`src/rtl/phase_error_tdc_if.sv`:
```
// Result handshake between the phase-error TDC and the loop filter.
// The TDC drives a signed error with flags, and the consumer returns err_ready.
interface phase_error_tdc_if #(
    parameter int CNT_W = 12
);
    logic signed [CNT_W:0] phase_err;
    logic                  lead;
    logic                  timeout;
    logic                  err_valid;
    logic                  err_ready;

    modport master (
        output phase_err, lead, timeout, err_valid,
        input  err_ready
    );

    modport slave (
        input  phase_err, lead, timeout, err_valid,
        output err_ready
    );
endinterface

```
`src/rtl/phase_error_tdc.sv`:
```
// Signed, cycle-resolution TDC for the ADPLL phase-error path: it measures the clk cycles
// between ref and feedback rising edges and reports lead/lag and timeout over a valid/ready handshake.
module phase_error_tdc #(
    parameter int CNT_W       = 12,
    parameter int TIMEOUT     = 4095,
    parameter int SYNC_STAGES = 2,
    parameter int DROP_W      = 8
) (
    input  logic              clk,
    input  logic              reset,
    input  logic              enable,
    input  logic              ref_signal,
    input  logic              feedback_signal,
    phase_error_tdc_if.master err_if,
    output logic              busy,
    output logic [DROP_W-1:0] drop_count
);

    localparam logic [CNT_W-1:0] TIMEOUT_CNT = CNT_W'(TIMEOUT);

    typedef enum logic [1:0] {IDLE, REF_FIRST, FB_FIRST, HOLD} state_t;

    state_t                 state;
    logic [CNT_W-1:0]       cnt;
    logic [SYNC_STAGES-1:0] ref_sync;
    logic [SYNC_STAGES-1:0] fb_sync;
    logic                   ref_dly;
    logic                   fb_dly;
    logic                   ref_edge;
    logic                   fb_edge;

    // Both inputs see the same pipeline depth, so their relative timing is preserved.
    always_ff @(posedge clk) begin
        if (reset) begin
            ref_sync <= '0;
            fb_sync  <= '0;
            ref_dly  <= 1'b0;
            fb_dly   <= 1'b0;
        end else begin
            ref_sync[0] <= ref_signal;
            fb_sync[0]  <= feedback_signal;
            for (int i = 1; i < SYNC_STAGES; i++) begin
                ref_sync[i] <= ref_sync[i-1];
                fb_sync[i]  <= fb_sync[i-1];
            end
            ref_dly <= ref_sync[SYNC_STAGES-1];
            fb_dly  <= fb_sync[SYNC_STAGES-1];
        end
    end

    assign ref_edge = ref_sync[SYNC_STAGES-1] & ~ref_dly;
    assign fb_edge  = fb_sync[SYNC_STAGES-1] & ~fb_dly;

    always_ff @(posedge clk) begin
        if (reset) begin
            state            <= IDLE;
            cnt              <= '0;
            err_if.phase_err <= '0;
            err_if.lead      <= 1'b0;
            err_if.timeout   <= 1'b0;
            err_if.err_valid <= 1'b0;
            busy             <= 1'b0;
            drop_count       <= '0;
        end else begin
            case (state)
                IDLE: begin
                    if (enable) begin
                        if (ref_edge && fb_edge) begin
                            err_if.phase_err <= '0;
                            err_if.lead      <= 1'b0;
                            err_if.timeout   <= 1'b0;
                            err_if.err_valid <= 1'b1;
                            state            <= HOLD;
                        end else if (ref_edge) begin
                            cnt   <= CNT_W'(1);
                            busy  <= 1'b1;
                            state <= REF_FIRST;
                        end else if (fb_edge) begin
                            cnt   <= CNT_W'(1);
                            busy  <= 1'b1;
                            state <= FB_FIRST;
                        end
                    end
                end

                // Closing edge is checked before the timeout, so an edge landing on the
                // last counted cycle still reports a real measurement.
                REF_FIRST: begin
                    if (!enable) begin
                        busy  <= 1'b0;
                        state <= IDLE;
                    end else if (fb_edge || cnt == TIMEOUT_CNT) begin
                        err_if.phase_err <= $signed({1'b0, cnt});
                        err_if.lead      <= 1'b1;
                        err_if.timeout   <= ~fb_edge;
                        err_if.err_valid <= 1'b1;
                        busy             <= 1'b0;
                        state            <= HOLD;
                    end else begin
                        cnt <= cnt + 1'b1;
                    end
                end

                FB_FIRST: begin
                    if (!enable) begin
                        busy  <= 1'b0;
                        state <= IDLE;
                    end else if (ref_edge || cnt == TIMEOUT_CNT) begin
                        err_if.phase_err <= -$signed({1'b0, cnt});
                        err_if.lead      <= 1'b0;
                        err_if.timeout   <= ~ref_edge;
                        err_if.err_valid <= 1'b1;
                        busy             <= 1'b0;
                        state            <= HOLD;
                    end else begin
                        cnt <= cnt + 1'b1;
                    end
                end

                // Reference edges that arrive while a result is waiting are counted as lost.
                HOLD: begin
                    if (ref_edge && drop_count != '1) begin
                        drop_count <= drop_count + 1'b1;
                    end
                    if (err_if.err_ready) begin
                        err_if.err_valid <= 1'b0;
                        state            <= IDLE;
                    end
                end

                default: state <= IDLE;
            endcase
        end
    end

endmodule
```
`src/flat_wrapper.sv`:
```
// flat-port wrapper written by rule: the top's interface ports become plain ports
module phase_error_tdc_flat 
#(
    parameter int CNT_W       = 12,
    parameter int TIMEOUT     = 4095,
    parameter int SYNC_STAGES = 2,
    parameter int DROP_W      = 8
)
  (clk, reset, enable, ref_signal, feedback_signal, busy, drop_count, err_if_phase_err, err_if_lead, err_if_timeout, err_if_err_valid, err_if_err_ready);
  phase_error_tdc_if #(.CNT_W(CNT_W)) err_if_i ();
  input  logic clk;
  input  logic reset;
  input  logic enable;
  input  logic ref_signal;
  input  logic feedback_signal;
  output logic busy;
  output logic [DROP_W-1:0] drop_count;
  output wire logic [$bits(err_if_i.phase_err)-1:0] err_if_phase_err;
  output wire logic [$bits(err_if_i.lead)-1:0] err_if_lead;
  output wire logic [$bits(err_if_i.timeout)-1:0] err_if_timeout;
  output wire logic [$bits(err_if_i.err_valid)-1:0] err_if_err_valid;
  input wire logic [$bits(err_if_i.err_ready)-1:0] err_if_err_ready;
  assign err_if_phase_err = err_if_i.phase_err;
  assign err_if_lead = err_if_i.lead;
  assign err_if_timeout = err_if_i.timeout;
  assign err_if_err_valid = err_if_i.err_valid;
  assign err_if_i.err_ready = err_if_err_ready;
  phase_error_tdc #(.CNT_W(CNT_W), .TIMEOUT(TIMEOUT), .SYNC_STAGES(SYNC_STAGES), .DROP_W(DROP_W)) u_core (.clk(clk), .reset(reset), .enable(enable), .ref_signal(ref_signal), .feedback_signal(feedback_signal), .err_if(err_if_i), .busy(busy), .drop_count(drop_count));
endmodule
```
`config.mk`:
```
export PLATFORM = ihp-sg13g2
export DESIGN_NAME = phase_error_tdc_flat
export DESIGN_NICKNAME = d
export VERILOG_FILES = /design/src/rtl/phase_error_tdc_if.sv /design/src/rtl/phase_error_tdc.sv /design/src/flat_wrapper.sv
export SDC_FILE = /design/constraint.sdc
export NUM_CORES = 1
export LEC_CHECK = 0
export BUFFER_PORTS_ARGS = -buffer_cell sg13g2_buf_2
export CORE_UTILIZATION = 55
export DETAILED_ROUTE_END_ITERATION = 8
export HOLD_SLACK_MARGIN = 0.06
export MAX_ROUTING_LAYER = Metal4
export PLACE_DENSITY = 0.77
export SKIP_CTS_REPAIR_TIMING = 1
export SYNTH_ARGS = -nofsm -noshare
export SYNTH_HDL_FRONTEND = slang
export SYNTH_SLANG_ARGS = --single-unit
```
`constraint.sdc`:
```
create_clock -name clk -period 2.5 [get_ports clk]
set_clock_uncertainty 0.2 [all_clocks]
set_input_delay 0.25 -clock clk [delete_from_list [all_inputs] [get_ports clk]]
set_output_delay 0.25 -clock clk [all_outputs]
set_load 0.02 [all_outputs]
```
Yosys cells after proc, flatten, opt, wreduce, memory -nomap -nowiden --
Cells that the tools add are included.
Storage, ports and cells: flip-flop bits (word level) 45, input port bits 6, output and inout bits 25
Operators by class: add/sub/neg operators 3, eq/ne operators 19, mux-type cells 52, bitwise operators 6, reduce and logical (&&, ||, !) cells 12
Operators with widths (count):
- $mux 12 | 8
- $mux 13 | 6
- $pmux 13 s3 | 1
- $pmux 12 s3 | 1
- $mux 1 | 22
- $mux 2 | 9
- $ne 2x2->1 const B | 7
- $reduce_and 7->1 | 2
- $neg 12->13 | 1
- $add 12x1->12 const B | 1
- $eq 12x12->1 const B | 1
- $pmux 1 s3 | 3
- $add 8x1->8 const B | 1
- $ne 8x8->1 const B | 1
- $pmux 2 s4 | 1
- $reduce_and 8->1 | 1
- $ne 2x1->1 const B | 3
- $ne 3x2->1 const B | 2
- $reduce_and 6->1 | 1
- $reduce_and 5->1 | 1
- $eq 2x2->1 const B | 2
- $ne 4x1->1 const B | 1
- $not 1->1 | 4
- $pmux 1 s4 | 1
- other kinds (8) | 11

Depth between registers and ports, before layout --
Gate-level depths: netlist of the first run.
depth after elaboration 7, mapped depth 8, mapped depth without buffers 5

Worst setup path after synthesis of the first run --
Ideal clock, no wire load.
path type reg-to-reg, start reg u_core.cnt[10], end reg, netlist name u_core.err_if.err_valid, data arrival time 1.170 ns, required time 2.162 ns, slack 0.992 ns, stages on the path, launching flop included 9, buffers on the path 3, clock period less this slack 1.508 ns, cell sequence dfrbpq_1 buf_8 and4_1 nand3_1 buf_4 a221oi_1 nor2_2 buf_8 a221oi_1
On the way: word-level cells in the longest chain between the ends 4, elaborated cells on any way between the ends 6, classes of those cells eq/ne (3); reduce/logical (3)
Ends and longest elaborated chain:
- start: declaration | line phase_error_tdc.sv:24 | logic [CNT_W-1:0] cnt;
- start signal: assignment | line phase_error_tdc.sv:100 | cnt <= cnt + 1'b1;
- start signal: assignment | line phase_error_tdc.sv:116 | cnt <= cnt + 1'b1;
- $eq 12x12->1 (*) | line phase_error_tdc.sv:92, phase_error_tdc.sv:108
- $logic_or 1x1->1 (on tied branches) | line phase_error_tdc.sv:108, phase_error_tdc.sv:92
- $ne 2x1->1 (no line)
- $reduce_and 7->1 (no line) (*)
Every way passes the cells marked *; elsewhere a longest branch is shown, timed or not. A chain may end at the register's enable or synchronous reset.

Worst setup path after layout of the first run --
start reg u_core.cnt[7], end reg, netlist name u_core.err_if.phase_err[12]
On the way: word-level cells in the longest chain between the ends 4, elaborated cells on any way between the ends 10, classes of those cells add/sub (1); eq/ne (3); mux (3); reduce/logical (3)
Ends and longest elaborated chain:
- $neg 12->13 or $eq 12x12->1 (tied branches) | line phase_error_tdc.sv:109, phase_error_tdc.sv:92, phase_error_tdc.sv:108
- $mux 13, or another cell as far along | line phase_error_tdc.sv:108 | end else if (ref_edge || cnt == TIMEOUT_CNT) begin
- $mux 13 or $ne 2x1->1 (tied branches)
- $pmux 13 s3 or $reduce_and 7->1 (tied branches)
Parallel ways exist; a longest one is shown, timed or not. The select of a mux whose other input is x is not followed.

==> results of run 1 <==
[routing by layer]
layer / vias up / wire, um / GRT usage
Metal5: - / 0 / -
Metal4: 0 / 302 / 0
Metal3: 57 / 3783 / 0.1092
Metal2: 1109 / 4721 / 0.1897
Metal1: 1304 / - / -
[metrics by stage]
step / std cells / cell area (um2) / setup slack, ns / power, mW
5_1_grt: 416 / 5748 / 0.4237 / 1.385
2_1_floorplan: 365 / 5298 / 0.9921 / 1.039
6_report: 416 / 5748 / 0.5772 / 1.341
3_3_place_gp: 400 / 5536 / 0.6458 / 1.055
4_1_cts: 412 / 5683 / 0.5629 / 1.346
3_5_place_dp: 400 / 5536 / 0.5836 / 1.056
[worst reg2reg max path, delay by kind of cell, from the launching register on]
kind                   cells  stage delay (ns)
AND/OR/NAND/NOR            3             0.64
buffers and inverters      1             0.20
multiplexers               1             0.19
flip-flops                 1             0.27
AO/OA/AOI/OAI              1             0.31
[power groups by stage]
stage	Clock (mW)	Sequential (mW)	Combinational (mW)
5_1_grt	0.328	0.980	0.0766
3_3_place_gp	0	0.993	0.0619
6_report	0.291	0.981	0.0687
4_1_cts	0.303	0.980	0.0627
2_1_floorplan	0	0.994	0.0449
3_5_place_dp	0	0.994	0.0624
[placed cells by master, fill, tap and decap left out, types with 2 or more instances in the layout]
cell type              n
sg13g2_dfrbpq_1       45
sg13g2_tiehi          45
sg13g2_a21oi_1        31
sg13g2_buf_2          31
sg13g2_nor2_1         29
sg13g2_buf_1          28
sg13g2_nor2b_1        25
sg13g2_o21ai_1        20
sg13g2_nor3_1         18
sg13g2_inv_1          17
sg13g2_nand2_1        14
sg13g2_nand3_1        11
sg13g2_nand2b_1       11
sg13g2_mux2_1         11
sg13g2_nor4_1         10
sg13g2_a221oi_1        9
sg13g2_buf_4           9
sg13g2_xnor2_1         7
sg13g2_a22oi_1         5
sg13g2_mux2_2          5
sg13g2_and2_1          4
sg13g2_and4_1          4
sg13g2_and3_1          4
sg13g2_dlygate4sd3_1   4
sg13g2_nand3b_1        3
sg13g2_a21o_1          3
sg13g2_nand4_1         3
sg13g2_or2_1           2
sg13g2_or3_1           2
[cells in the mapped netlist (2+ instances only)]
| cell type | instances | area, um2 |
|---|---|---|
| sg13g2_mux2_1 | 11 | 199.6 |
| sg13g2_a221oi_1 | 9 | 130.6 |
| sg13g2_inv_1 | 14 | 76.20 |
| sg13g2_and4_1 | 4 | 58.06 |
| sg13g2_buf_1 | 19 | 137.9 |
| sg13g2_nor4_1 | 10 | 108.9 |
| sg13g2_mux2_2 | 5 | 99.79 |
| sg13g2_nand2_1 | 14 | 101.6 |
| sg13g2_nand3_1 | 11 | 99.79 |
| sg13g2_and3_1 | 4 | 50.80 |
| sg13g2_o21ai_1 | 20 | 181.4 |
| sg13g2_nor2b_1 | 25 | 226.8 |
| sg13g2_nor3_1 | 18 | 163.3 |
| sg13g2_nand3b_1 | 3 | 38.10 |
| sg13g2_nand2b_1 | 11 | 99.79 |
| sg13g2_a21o_1 | 3 | 38.10 |
| sg13g2_a22oi_1 | 5 | 54.24 |
| sg13g2_nor2_1 | 29 | 210.5 |
| sg13g2_nand4_1 | 3 | 32.66 |
| sg13g2_dfrbpq_1 | 45 | 2204 |
| sg13g2_xnor2_1 | 7 | 101.6 |
| sg13g2_or2_1 | 2 | 18.14 |
| sg13g2_and2_1 | 4 | 36.29 |
| sg13g2_buf_8 | 4 | 94.35 |
| sg13g2_or3_1 | 2 | 25.40 |
| sg13g2_a21oi_1 | 31 | 281.2 |
[registers in the layout, summed over array words and instances (netlist names)]
signal / cells
u_core.busy: 1
u_core.cnt: 12
u_core.drop_count: 8
u_core.err_if.err_valid: 1
u_core.err_if.lead: 1
u_core.err_if.phase_err: 13
u_core.err_if.timeout: 1
u_core.fb_dly: 1
u_core.fb_sync: 2
u_core.ref_dly: 1
u_core.ref_sync: 2
u_core.state: 2
[final timing paths]
kind                      start                           to  slack, ns  depth (start not counted)
max               u_core.cnt[7]  u_core.err_if.phase_err[12]       0.58                          6
min          u_core.ref_sync[0]           u_core.ref_sync[1]       0.06                          1
max reg2reg       u_core.cnt[7]  u_core.err_if.phase_err[12]       0.58                          6
min reg2reg  u_core.ref_sync[0]           u_core.ref_sync[1]       0.06                          1
[logic make-up (layout without fill, tap and decap cells)]
| family | count (synthesis) | count (layout) |
|---|---|---|
| compound gates | 68 | 68 |
| xor+xnor | 8 | 8 |
| buf+inv | 38 | 89 |
| flops | 45 | 45 |
| mux | 16 | 16 |
| other cells | 1 | 45 |
| simple gates | 145 | 145 |
[cell type report]
cell class / count / area [um2]
fillers: 469 / 2830
multi-input cells: 237 / 2444
flip-flops and latches: 45 / 2205
repair buffers: 63 / 549.8
tie cells: 45 / 326.6
clock buffers: 9 / 130.6
inverters: 14 / 76.20
clock inverters: 3 / 16.33
==> results by stage, run 1 <==
Logic synthesis:
- By area, the combinational part of the netlist is dominated by simple AND/OR/NAND/NOR gates.
- Averaged over all synthesized cells, the footprint is 15.51 um2.
- Of the total synthesized cell area, the portion taken by XOR and XNOR cells is 0.02332.
- The post-synthesis simple-gate area fraction is 0.2697.
- The fraction of the mapped netlist area in compound gates was 0.1377.
- The synthesis-stage register bit count is 45.
- The netlist area before placement is 4979 um2.
- For this run, the leading register cell type out of synthesis is sg13g2_dfrbpq_1.
- In the synthesized netlist, the number of instances is 321.
- For this run, the number of Yosys warnings is 1.
- Of the synthesized area, sequential elements account for 0.4428.
- The portion of synthesized area spent on multiplexers is 0.06013.
- After synthesis, the netlist uses 34 different library cells.

Timing:
- The smallest clock period supported by the final layout is computed as 1.923 ns.
- The max-slew headroom at the worst pin is 0.8576.
- The achievable frequency is 520.1 MHz.
- Hold timing on the final database bottoms out at a slack of 0.06120 ns.
- The number of max-fanout violations in the final report is 0.
- In the finished design, the share of the clock period the worst path needs comes to 0.7691.
- The post-route setup TNS is 0 ns.
- Setup violations remaining at the end of the flow were counted as 0.
- The hold violation total from the final report is 0.
- Setup repair after global routing left no endpoint under its margin.
- The final count of pins violating max slew is 0.
- The slew at the pin with the worst max-slew slack is 0.3570 ns.

Layout:
- The end-of-flow core utilization is 0.6701.
- The number of nets in the finished design is 421.
- The signed area change from the synthesized netlist to the final layout is 15.45%.
- Of the cells placed in the final design, the portion with a size suffix greater than 1 is 0.1178.
- 0 antenna diodes ended up in the layout.

GRT:
- The overall overflow remaining after global route is 0.
- In the global route stage, overall resource usage came out at 0.1006.
- The first global-routing pass estimated 14.25 mm of wire.
- Entering global routing, the biggest net connects 9 pins.
- The initial antenna violation count is 0.
- The number of global-route vias before repair is 2421.

Power:
- The internal power consumption is 1.139 mW.
- Of the total power, combinational logic draws 0.051.
- The highest ir drop seen on vdd is 2.995 mV.
- The switching portion of total power is 0.1506.
- The standby leakage power is 193.8 nW.
- The power per cell area is 233.3 nW/um2.
- The part of the total power dissipated in the clock network is 0.217.
- The proportion of power drawn by flip-flops and latches is 0.732.
- For this design the total switching power over the nets is 201.9 uW.

Placement:
- Buffers placed on the I/O ports in this run total 30.
- The post-DP HPWL is 6.642 mm.
- The final estimated routing congestion in global placement is 0.5968.

Floorplan:
- During I/O placement, the number of pins put on the boundary was 31.
- The die is 130.1 um wide.
- The effective utilization at floorplan is 0.5804.
- The die covers 16940 um2.
- The vertical extent of the die is 130.1 um.
- In this run the core area contains 24 standard-cell rows.
- The area of the core region is 8578 um2.
- The tap cell instance count is 0.

Clocking:
- The tree is rooted in a sg13g2_buf_4.
- After clock tree synthesis, the clock-pin slew on the worst setup and hold paths is 0.05 ns.
- At the later pin of the worst-skew pair, clock insertion delay measures 0.23 ns.
- The number of levels in the clock H-tree is 3.
- Counting along the longest clock path gives a buffer depth of 2.
- The CTS buffer count is 9.
- The clock tree from TritonCTS is built.
- The clock drives 45 sinks.

Critical path:
- The slowest stage of the critical path belongs to the cell sg13g2_a221oi_1.
- Of all nets on the critical path, the largest fanout is 8.
- The worst setup path is launched from a register.
- The largest single stage delay on the critical path is 0.31 ns.
- The worst setup path is of the reg -> reg kind.
- The kind of capture point of the worst setup path is a register.
- The worst endpoint required time is 2.41 ns.
- The critical path goes through and4_2 -> nand3_1 -> a221oi_1 -> nor2_2 -> buf_1 -> mux2_2.
- STA puts the critical path data arrival time at 1.83 ns.
- The category of cells accounting for the largest share of critical-path delay is simple AND/OR/NAND/NOR gates.
- The number of buffers and inverters on the critical path is 1.

Route:
- The total DRC errors in the routed layout is 0.
- The via total after detailed routing is 2470.
- Dividing the detail-routed wire length by the instance count gives 21.17 um.
- The first-pass iteration count of the detailed router is 4.
- The overall routed net length is 8.808 mm.
- Using the TritonRoute via totals, the vias-per-cell ratio works out to 5.938.
- The number of violations reported at the end of detailed-routing iteration 0 is 107.
- The number of antenna-violating nets in the routed design is 0.

Job:
- The tool flagged a number of max-cap violations equal to 0.

Min path:
- The tightest min-delay check is of the reg -> reg type.

Outcome:
- The flow ran to the end, and the final reports show no timing, DRC or antenna violations.
Power figures use the tool's default switching activity.
==> inputs of run 2 (changes only) <==
- CORE_UTILIZATION: 55 -> 53
- clock period: 2.5 -> 1.65 ns (I/O delays scaled with it)
==> run 2 against run 1 <==
Compared with the run above:
- die area rose by 2.7%
- critical path depth up 1
- worst hold slack improved by 0.0033 ns
- cell area up 2.4%
- clock power rose by 54%
- sequential power increased by 52%
- worst setup slack got worse by 0.47 ns
- sequential share of layout area decreased by 0.89 points
- combinational power grew 56%
- non-clock buffer count up 15
- power is 52% higher
- critical path type unchanged
==> results by stage, run 2 (same netlist as run 1, synthesis figures left out) <==
Outcome:
- The flow ran to the end, and the final reports show no timing, DRC or antenna violations.

Clocking:
- The maximum buffer depth of the clock tree came to 2 (unchanged).
- The CTS buffer count is 9 (unchanged).
- Clock tree synthesis selected as its root buffer the cell sg13g2_buf_4.
- The number of clock sinks seen by CTS is 45 (unchanged).
- The number of levels in the clock H-tree came to 3 (unchanged).
- The insertion delay of the later-clocked pin in the worst-skew pair is 0.23 ns (about the same).
- The CTS clock-pin slew for the worst setup and hold paths is 0.05 ns (about the same).
- The clock tree from TritonCTS is built.

Power:
- The power per cell area is 346.7 nW/um2 (+49%).
- The highest ir drop seen on vdd is 3.462 mV (+16%).
- The portion of total power attributed to combinational logic is 0.052 (about the same).
- The switching power came to 312.0 uW (+55%).
- The part of the total power dissipated in the clock network is 0.219 (+0.002).
- The standby leakage power is 223.7 nW (+15%).
- The switching portion of total power is 0.1529 (+0.002384).
- The proportion of power drawn by flip-flops and latches is 0.728 (-0.004).
- The internal power consumption came to 1.728 mW (+52%).
- The total power draw is 2.040 mW (+52%).

Layout:
- The number of diodes added for antenna fixing came to 0 (unchanged).
- In the final layout, the registers with the most flip-flops are u_core.err_if.phase_err: 13 flops, u_core.cnt: 12 flops, u_core.drop_count: 8 flops.
- The number of standard cells in the final layout excluding fillers was 431 (+3.6%).
- The number of flip-flops in the largest register was 13 (unchanged).
- In the layout the commonest cells are sg13g2_dfrbpq_1, sg13g2_tiehi, sg13g2_buf_1.
- The signed area change from the synthesized netlist to the final layout is 18.19%.
- The share of layout cells above drive strength 1 is 0.1230 (+0.005181).
- The end-of-flow core utilization is 0.6454 (-0.02468).
- The number of nets in the finished design is 436 (+3.6%).
- The final non-filler cell area came to 5884 um2 (+2.4%).
- The register containing the most flip-flops in the final layout is u_core.err_if.phase_err.

Timing:
- Setup repair after global routing left no endpoint under its margin.
- The least setup slack across all paths after layout is 0.1071 ns (-0.4701 ns).
- The final count of pins violating max slew is 0 (unchanged).
- The final cycle utilization of the critical path was 0.9351 (+0.1660).
- The count of final setup violators is 0 (unchanged).
- The max-slew headroom at the worst pin is 0.8729 (+0.01523).
- The achievable frequency is 648.1 MHz (+25%).
- The time the final worst path needs with I/O delays and setup is 1.543 ns (-0.3799 ns).
- The worst hold margin is 0.06453 ns (+0.003329 ns).
- The slew at the pin with the worst max-slew slack is 0.3188 ns (-0.03820 ns).
- The hold violation total from the final report is 0 (unchanged).
- The number of max-fanout violations in the final report is 0 (unchanged).
- The post-route setup TNS is 0 ns (unchanged).

Placement:
- The number of buffers inserted by port buffering is 30 (unchanged).
- The post-placement cell count is 415 (+3.8%).
- The cell area reported after detailed placement came to 5652 um2 (+2.1%).
- The minimum setup slack after placement is 0.09323 ns (-0.4904 ns).
- The post-DP HPWL is 6.857 mm (+3.2%).
- The final estimated routing congestion in global placement is 0.5780 (-3.2%).

GRT:
- The global-route wire length before repair is 13.99 mm (-1.8%).
- The number of global-route vias before repair is 2422 (+0.041%).
- The overall overflow remaining after global route is 0 (unchanged).
- The pin count of the biggest net entering global routing was 9 (unchanged).
- The initial antenna violation count was 0 (unchanged).
- The total routing usage reported by global routing is 0.09701 (-0.003610).

Floorplan:
- The vertical extent of the die was 131.9 um (+1.4%).
- The area of the core region is 9117 um2 (+6.3%).
- The effective utilization at floorplan is 0.5461 (-0.03430).
- The horizontal extent of the die is 131.9 um (+1.4%).
- The full die area is 17400 um2 (+2.7%).
- The number of core rows is 25 (+4.2%).
- The tap cell instance count came to 0 (unchanged).
- The I/O pin total is 31 (unchanged).

Job:
- The max capacitance violation total is 0 (unchanged).

Critical path:
- In this run the critical register-to-register path is launched from u_core.cnt[11].
- The classification of the worst setup path is reg -> reg.
- The largest driver fanout on the critical path is 7 (-1).
- STA classifies the critical path startpoint as a register.
- The arrival time at the worst endpoint is 1.43 ns (-0.40 ns).
- The worst setup path startpoint is u_core.cnt[11].
- The path depth of the worst reg2reg path is 7 (+1).
- The worst endpoint required time is 1.54 ns (-0.87 ns).
- The kind of capture point of the worst setup path is a register.

Min path:
- The min-delay analysis places its worst path in the category reg -> reg.
- The depth of the worst hold-timing path is 1 (unchanged).
- The startpoint identified for the worst hold timing path is u_core.fb_sync[0].

Route:
- The first-pass iteration count of the detailed router is 5 (+1).
- The detailed-route vias per instance was 5.831 (-1.8%).
- The via total after detailed routing was 2513 (+1.7%).
- The total DRC errors in the routed layout is 0 (unchanged).
- The number of antenna-violating nets in the routed design is 0 (unchanged).
- The number of violations reported at the end of detailed-routing iteration 0 is 205 (+92%).
- The wire length per cell is 20.21 um (-4.6%).
- The overall routed net length is 8.710 mm (-1.1%).
[run 2: changes by cell type in the layout (fill, tap and decap cells not counted), sizes merged]
cell	change
buf	+15
[run 2: critical path, cell delays in order, from the launching register on]
cell             delay (ns)
sg13g2_dfrbpq_1        0.23
sg13g2_and4_1          0.19
sg13g2_nand3_1         0.11
sg13g2_buf_1           0.15
sg13g2_nand3b_1        0.12
sg13g2_buf_1           0.17
sg13g2_nand2_1         0.08
sg13g2_a221oi_1        0.15
[run 2: layout make-up]
| cell class | instances | area (um2) |
|---|---|---|
| clock buffers | 9 | 130.6 |
| fillers | 488 | 3233 |
| inverters | 14 | 76.20 |
| tie cells | 45 | 326.6 |
| flip-flops and latches | 45 | 2205 |
| clock inverters | 3 | 16.33 |
| multi-input cells | 237 | 2464 |
| repair buffers | 78 | 665.9 |
[run 2: final timing paths]
check / slack [ns] / to
min reg2reg: 0.06 / u_core.fb_sync[1]
max: 0.11 / u_core.cnt[2]
min: 0.06 / u_core.fb_sync[1]
max reg2reg: 0.11 / u_core.cnt[2]
[run 2: power by group through the flow]
stage | registers, mW | logic (mW) | clock network [mW]
2_1_floorplan | 1.51 | 0.0680 | 0
3_3_place_gp | 1.51 | 0.0955 | 0
3_5_place_dp | 1.51 | 0.0969 | 0
4_1_cts | 1.49 | 0.0972 | 0.462
5_1_grt | 1.48 | 0.118 | 0.503
6_report | 1.49 | 0.107 | 0.447
[run 2: layer usage]
layer | track usage | vias up | wire [um]
Metal1 | - | 1331 | -
Metal2 | 0.1946 | 1104 | 4806
Metal3 | 0.09654 | 78 | 3501
Metal4 | 0 | 0 | 402
Metal5 | - | - | 0
==> inputs of run 3 (changes only) <==
- ABC_AREA: unset -> 1
- PLACE_DENSITY: 0.77 -> 0.78
==> run 3 against run 2 <==
Compared with the run above:
- the flow now finishes with violations (negative setup slack)
- sequential cell count did not move
- worst hold slack improved by 0.0017 ns
- global-route usage barely moved
- count of clock-buffer cells in the layout did not move
- power rose by 76%
- first-iteration DRC count fell by 44%
==> results by stage, run 3 <==
Clocking:
- The insertion delay of the later-clocked pin in the worst-skew pair is 0.23 ns (about the same).
- The CTS buffer count is 9 (unchanged).
- The CTS clock-pin slew for the worst setup and hold paths is 0.05 ns (about the same).
- The maximum buffer depth of the clock tree is 2 (unchanged).
- Clock tree synthesis selected as its root buffer the cell sg13g2_buf_4.
- The number of levels in the clock H-tree is 3 (unchanged).
- TritonCTS built the clock tree.
- The number of clock sinks seen by CTS is 45 (unchanged).

Critical path:
- The kind of capture point of the worst setup path is a register.
- The path depth of the worst reg2reg path is 13 (+6).
- The worst endpoint required time is 1.56 ns (+0.02 ns).
- The worst setup path is launched from a register.
- The critical path is of the reg -> reg type.
- The most critical setup path has its startpoint at u_core.cnt[1].
- The arrival time at the worst endpoint is 1.61 ns (+0.18 ns).
- The largest driver fanout on the critical path came to 5 (-2).
- The startpoint identified for the worst register-to-register timing path is u_core.cnt[1].

Floorplan:
- The I/O pin total was 31 (unchanged).
- The effective utilization at floorplan is 0.5524 (+0.006336).
- The vertical extent of the die is 128.8 um (-2.3%).
- The horizontal extent of the die is 128.8 um (-2.3%).
- The tap cell instance count is 0 (unchanged).
- The number of core rows is 24 (-4.0%).
- The area of the core region was 8448 um2 (-7.3%).
- The full die area is 16600 um2 (-4.6%).

Min path:
- The worst min-delay path startpoint is u_core.ref_sync[0].
- The path class of the tightest hold or removal check is reg -> reg.
- The depth of the worst hold-timing path is 1 (unchanged).

Timing:
- The least setup slack across all paths after layout came to -0.04432 ns (-0.1514 ns).
- The final count of pins violating max slew is 0 (unchanged).
- The achievable frequency is 590.2 MHz (-8.9%).
- The hold violation total from the final report is 0 (unchanged).
- The count of final setup violators came to 23 (+23).
- The max-slew headroom at the worst pin is 0.9017 (+0.02884).
- Setup repair after global routing could not meet its margin everywhere.
- The time the final worst path needs with I/O delays and setup is 1.694 ns (+0.1514 ns).
- The worst hold margin is 0.06620 ns (+0.001670 ns).
- The slew at the pin with the worst max-slew slack is 0.2465 ns (-0.07231 ns).
- The final cycle utilization of the critical path came to 1.027 (+0.09175).
- The number of max-fanout violations in the final report came to 0 (unchanged).

Logic synthesis:
- After synthesis, the most frequently instantiated cells are sg13g2_nor2_1, sg13g2_nand2_1, sg13g2_dfrbpq_1.
- The gate count of the mapped netlist came to 326 (+1.6%).
- The leading register cell type out of synthesis is sg13g2_dfrbpq_1.
- By area the synthesized netlist is led by sg13g2_dfrbpq_1, sg13g2_nor2_1, sg13g2_nand2_1, sg13g2_nand3_1, sg13g2_a21oi_1.
- Among all cell types in the netlist, the one instantiated most often is sg13g2_nor2_1.
- The average instance area after synthesis is 14.31 um2 (-7.7%).
- The yosys synthesis warning count was 1 (unchanged).
- The synthesis-stage register bit count came to 45 (unchanged).
- The area share of the largest cell type after synthesis is 0.4724 (+0.02960).
- The largest area contributor in the synthesized netlist is sg13g2_dfrbpq_1.
- The netlist area before placement is 4667 um2 (-6.3%).
- The number of unique standard cell types used by synthesis was 27 (-21%).
- The sequential area share after synthesis is 0.4724 (+0.02960).

Outcome:
- The flow ran to the end, but the final reports show violations.
- The final reports fail on negative setup slack.

Layout:
- The number of nets in the finished design is 472 (+8.3%).
- The share of layout cells above drive strength 1 came to 0.2313 (+0.1083).
- The leading cell type in the layout, fill and taps excluded is sg13g2_buf_1.
- The number of diodes added for antenna fixing is 0 (unchanged).
- The final non-filler cell area is 5989 um2 (+1.8%).
- The number of fillers in the final layout is 414 (-15%).
- The signed area change from the synthesized netlist to the final layout is 28.34%.
- The number of flip-flops in the largest register is 13 (unchanged).
- The area of the multi-input gates is 2201 um2 (-11%).
- Counting flops per register, the top entry is u_core.err_if.phase_err.
- The largest registers in the layout are u_core.err_if.phase_err: 13 flops, u_core.cnt: 12 flops, u_core.drop_count: 8 flops.
- The register area is 2208 um2 (+0.16%).
- In the layout the commonest cells are sg13g2_buf_1, sg13g2_tiehi, sg13g2_dfrbpq_1.

Route:
- The total DRC errors in the routed layout is 0 (unchanged).
- The overall routed net length is 8.528 mm (-2.1%).
- The via total after detailed routing is 2432 (-3.2%).
- The number of violations reported at the end of detailed-routing iteration 0 is 114 (-44%).
- The sum of Metal4 wire segment lengths after detailed routing is 273 um (-32%).
- The detailed-route vias per instance is 5.208 (-11%).
- The first-pass iteration count of the detailed router is 4 (-1).
- The wire length on Metal3 was 3.585 mm (+2.4%).
- The wire length per cell is 18.26 um (-9.6%).
- The Metal2 layer wirelength in the final routing is 4.669 mm (-2.9%).
- The number of antenna-violating nets in the routed design is 0 (unchanged).

GRT:
- The total routing usage reported by global routing is 0.09742 (+0.0004113).
- The global-route wire length before repair is 13.10 mm (-6.4%).
- The initial antenna violation count is 0 (unchanged).
- The number of global-route vias before repair is 2402 (-0.83%).
- The overall overflow remaining after global route is 0 (unchanged).
- The pin count of the biggest net entering global routing was 9 (unchanged).

Power:
- The power per cell area is 597.9 nW/um2 (+72%).
- The highest ir drop seen on vdd is 4.056 mV (+17%).
- The standby leakage power is 186.7 nW (-17%).

Placement:
- The number of buffers inserted by port buffering is 30 (unchanged).
- The final estimated routing congestion in global placement is 0.5515 (-4.6%).
- The post-DP HPWL is 6.522 mm (-4.9%).
- The cell area reported after detailed placement was 5474 um2 (-3.1%).

Job:
- The max capacitance violation total came to 0 (unchanged).
[run 3: cell types whose count changed after synthesis, moves of 8 or more]
cell	change
sg13g2_nand2_1	+32
sg13g2_inv_1	+19
sg13g2_nor2_1	+18
sg13g2_buf_1	-15
sg13g2_nor2b_1	-14
sg13g2_nand3_1	+12
sg13g2_mux2_1	-11
sg13g2_a21oi_2	+10
sg13g2_nor4_1	-10
sg13g2_a21oi_1	-9
sg13g2_nand2_2	+9
sg13g2_nand2b_1	-9
sg13g2_nand3b_1	+8
sg13g2_nor3_1	-8
[run 3: path summary, 6_finish.rpt]
path | endpoint | slack, ns
setup / recovery | u_core.err_if.phase_err[12] | -0.04
hold / removal | u_core.ref_sync[1] | 0.07
setup reg to reg | u_core.err_if.phase_err[12] | -0.04
hold reg to reg | u_core.ref_sync[1] | 0.07
[run 3: area by class of cell]
class / count / share of cell area
flip-flops and latches: 45 / 0.3687
inverters: 38 / 0.03726
tie cells: 45 / 0.05453
multi-input cells: 232 / 0.3675
repair buffers: 95 / 0.1475
clock inverters: 3 / 0.002726
clock buffers: 9 / 0.02181
[run 3: report_power, final]
group | switching [mW] | internal [mW] | total [mW]
clock | 0.244 | 0.206 | 0.450
sequential | 0.0697 | 1.73 | 1.80
combinational | 0.777 | 0.557 | 1.33
[run 3: per-stage QoR]
stage	setup TNS, ns	setup WS, ns	instances	power [mW]	util
after floorplan	0	0.02152	370	2.658	-
after global routing	-4.635	-0.1826	467	3.781	0.7090
after CTS	-0.2088	-0.05811	444	3.454	0.6654
final	-0.4587	-0.04432	467	3.581	0.7090
after detailed placement	-0.05633	-0.03828	432	3.010	0.6480
after global placement	0	0.01633	432	2.972	0.6480
[run 3: cells by family (layout without fill, tap and decap cells)]
| logic type | count (synthesis) | count (layout) | synth area share |
|---|---|---|---|
| AND/OR/NAND/NOR | 173 | 173 | 0.3196 |
| AO/OA/AOI/OAI | 58 | 58 | 0.1283 |
| buffers and inverters | 48 | 145 | 0.07504 |
| flip-flops | 45 | 45 | 0.4724 |
| other | 1 | 45 | 0.001555 |
| XOR/XNOR | 1 | 1 | 0.003110 |
[run 3: routing by layer]
metal   vias up  part of all wire  GRT usage
Metal5        -                 0          -
Metal4        0             0.032          0
Metal3       54              0.42     0.1091
Metal2     1040              0.55     0.1795
Metal1     1338                 -          -
[run 3: worst max-delay path, cell delays in order (launching register included)]
cell             delay [ns]
sg13g2_dfrbpq_2        0.20
sg13g2_buf_1           0.09
sg13g2_nor2_2          0.10
sg13g2_nand3_1         0.12
sg13g2_nor2_1          0.09
sg13g2_nand2_1         0.09
sg13g2_nor2_2          0.09
sg13g2_nand2_2         0.07
sg13g2_nor2_2          0.08
sg13g2_nand3b_1        0.15
sg13g2_o21ai_1         0.14
sg13g2_nor2_1          0.05
sg13g2_a21oi_1         0.06
sg13g2_nor2_1          0.04
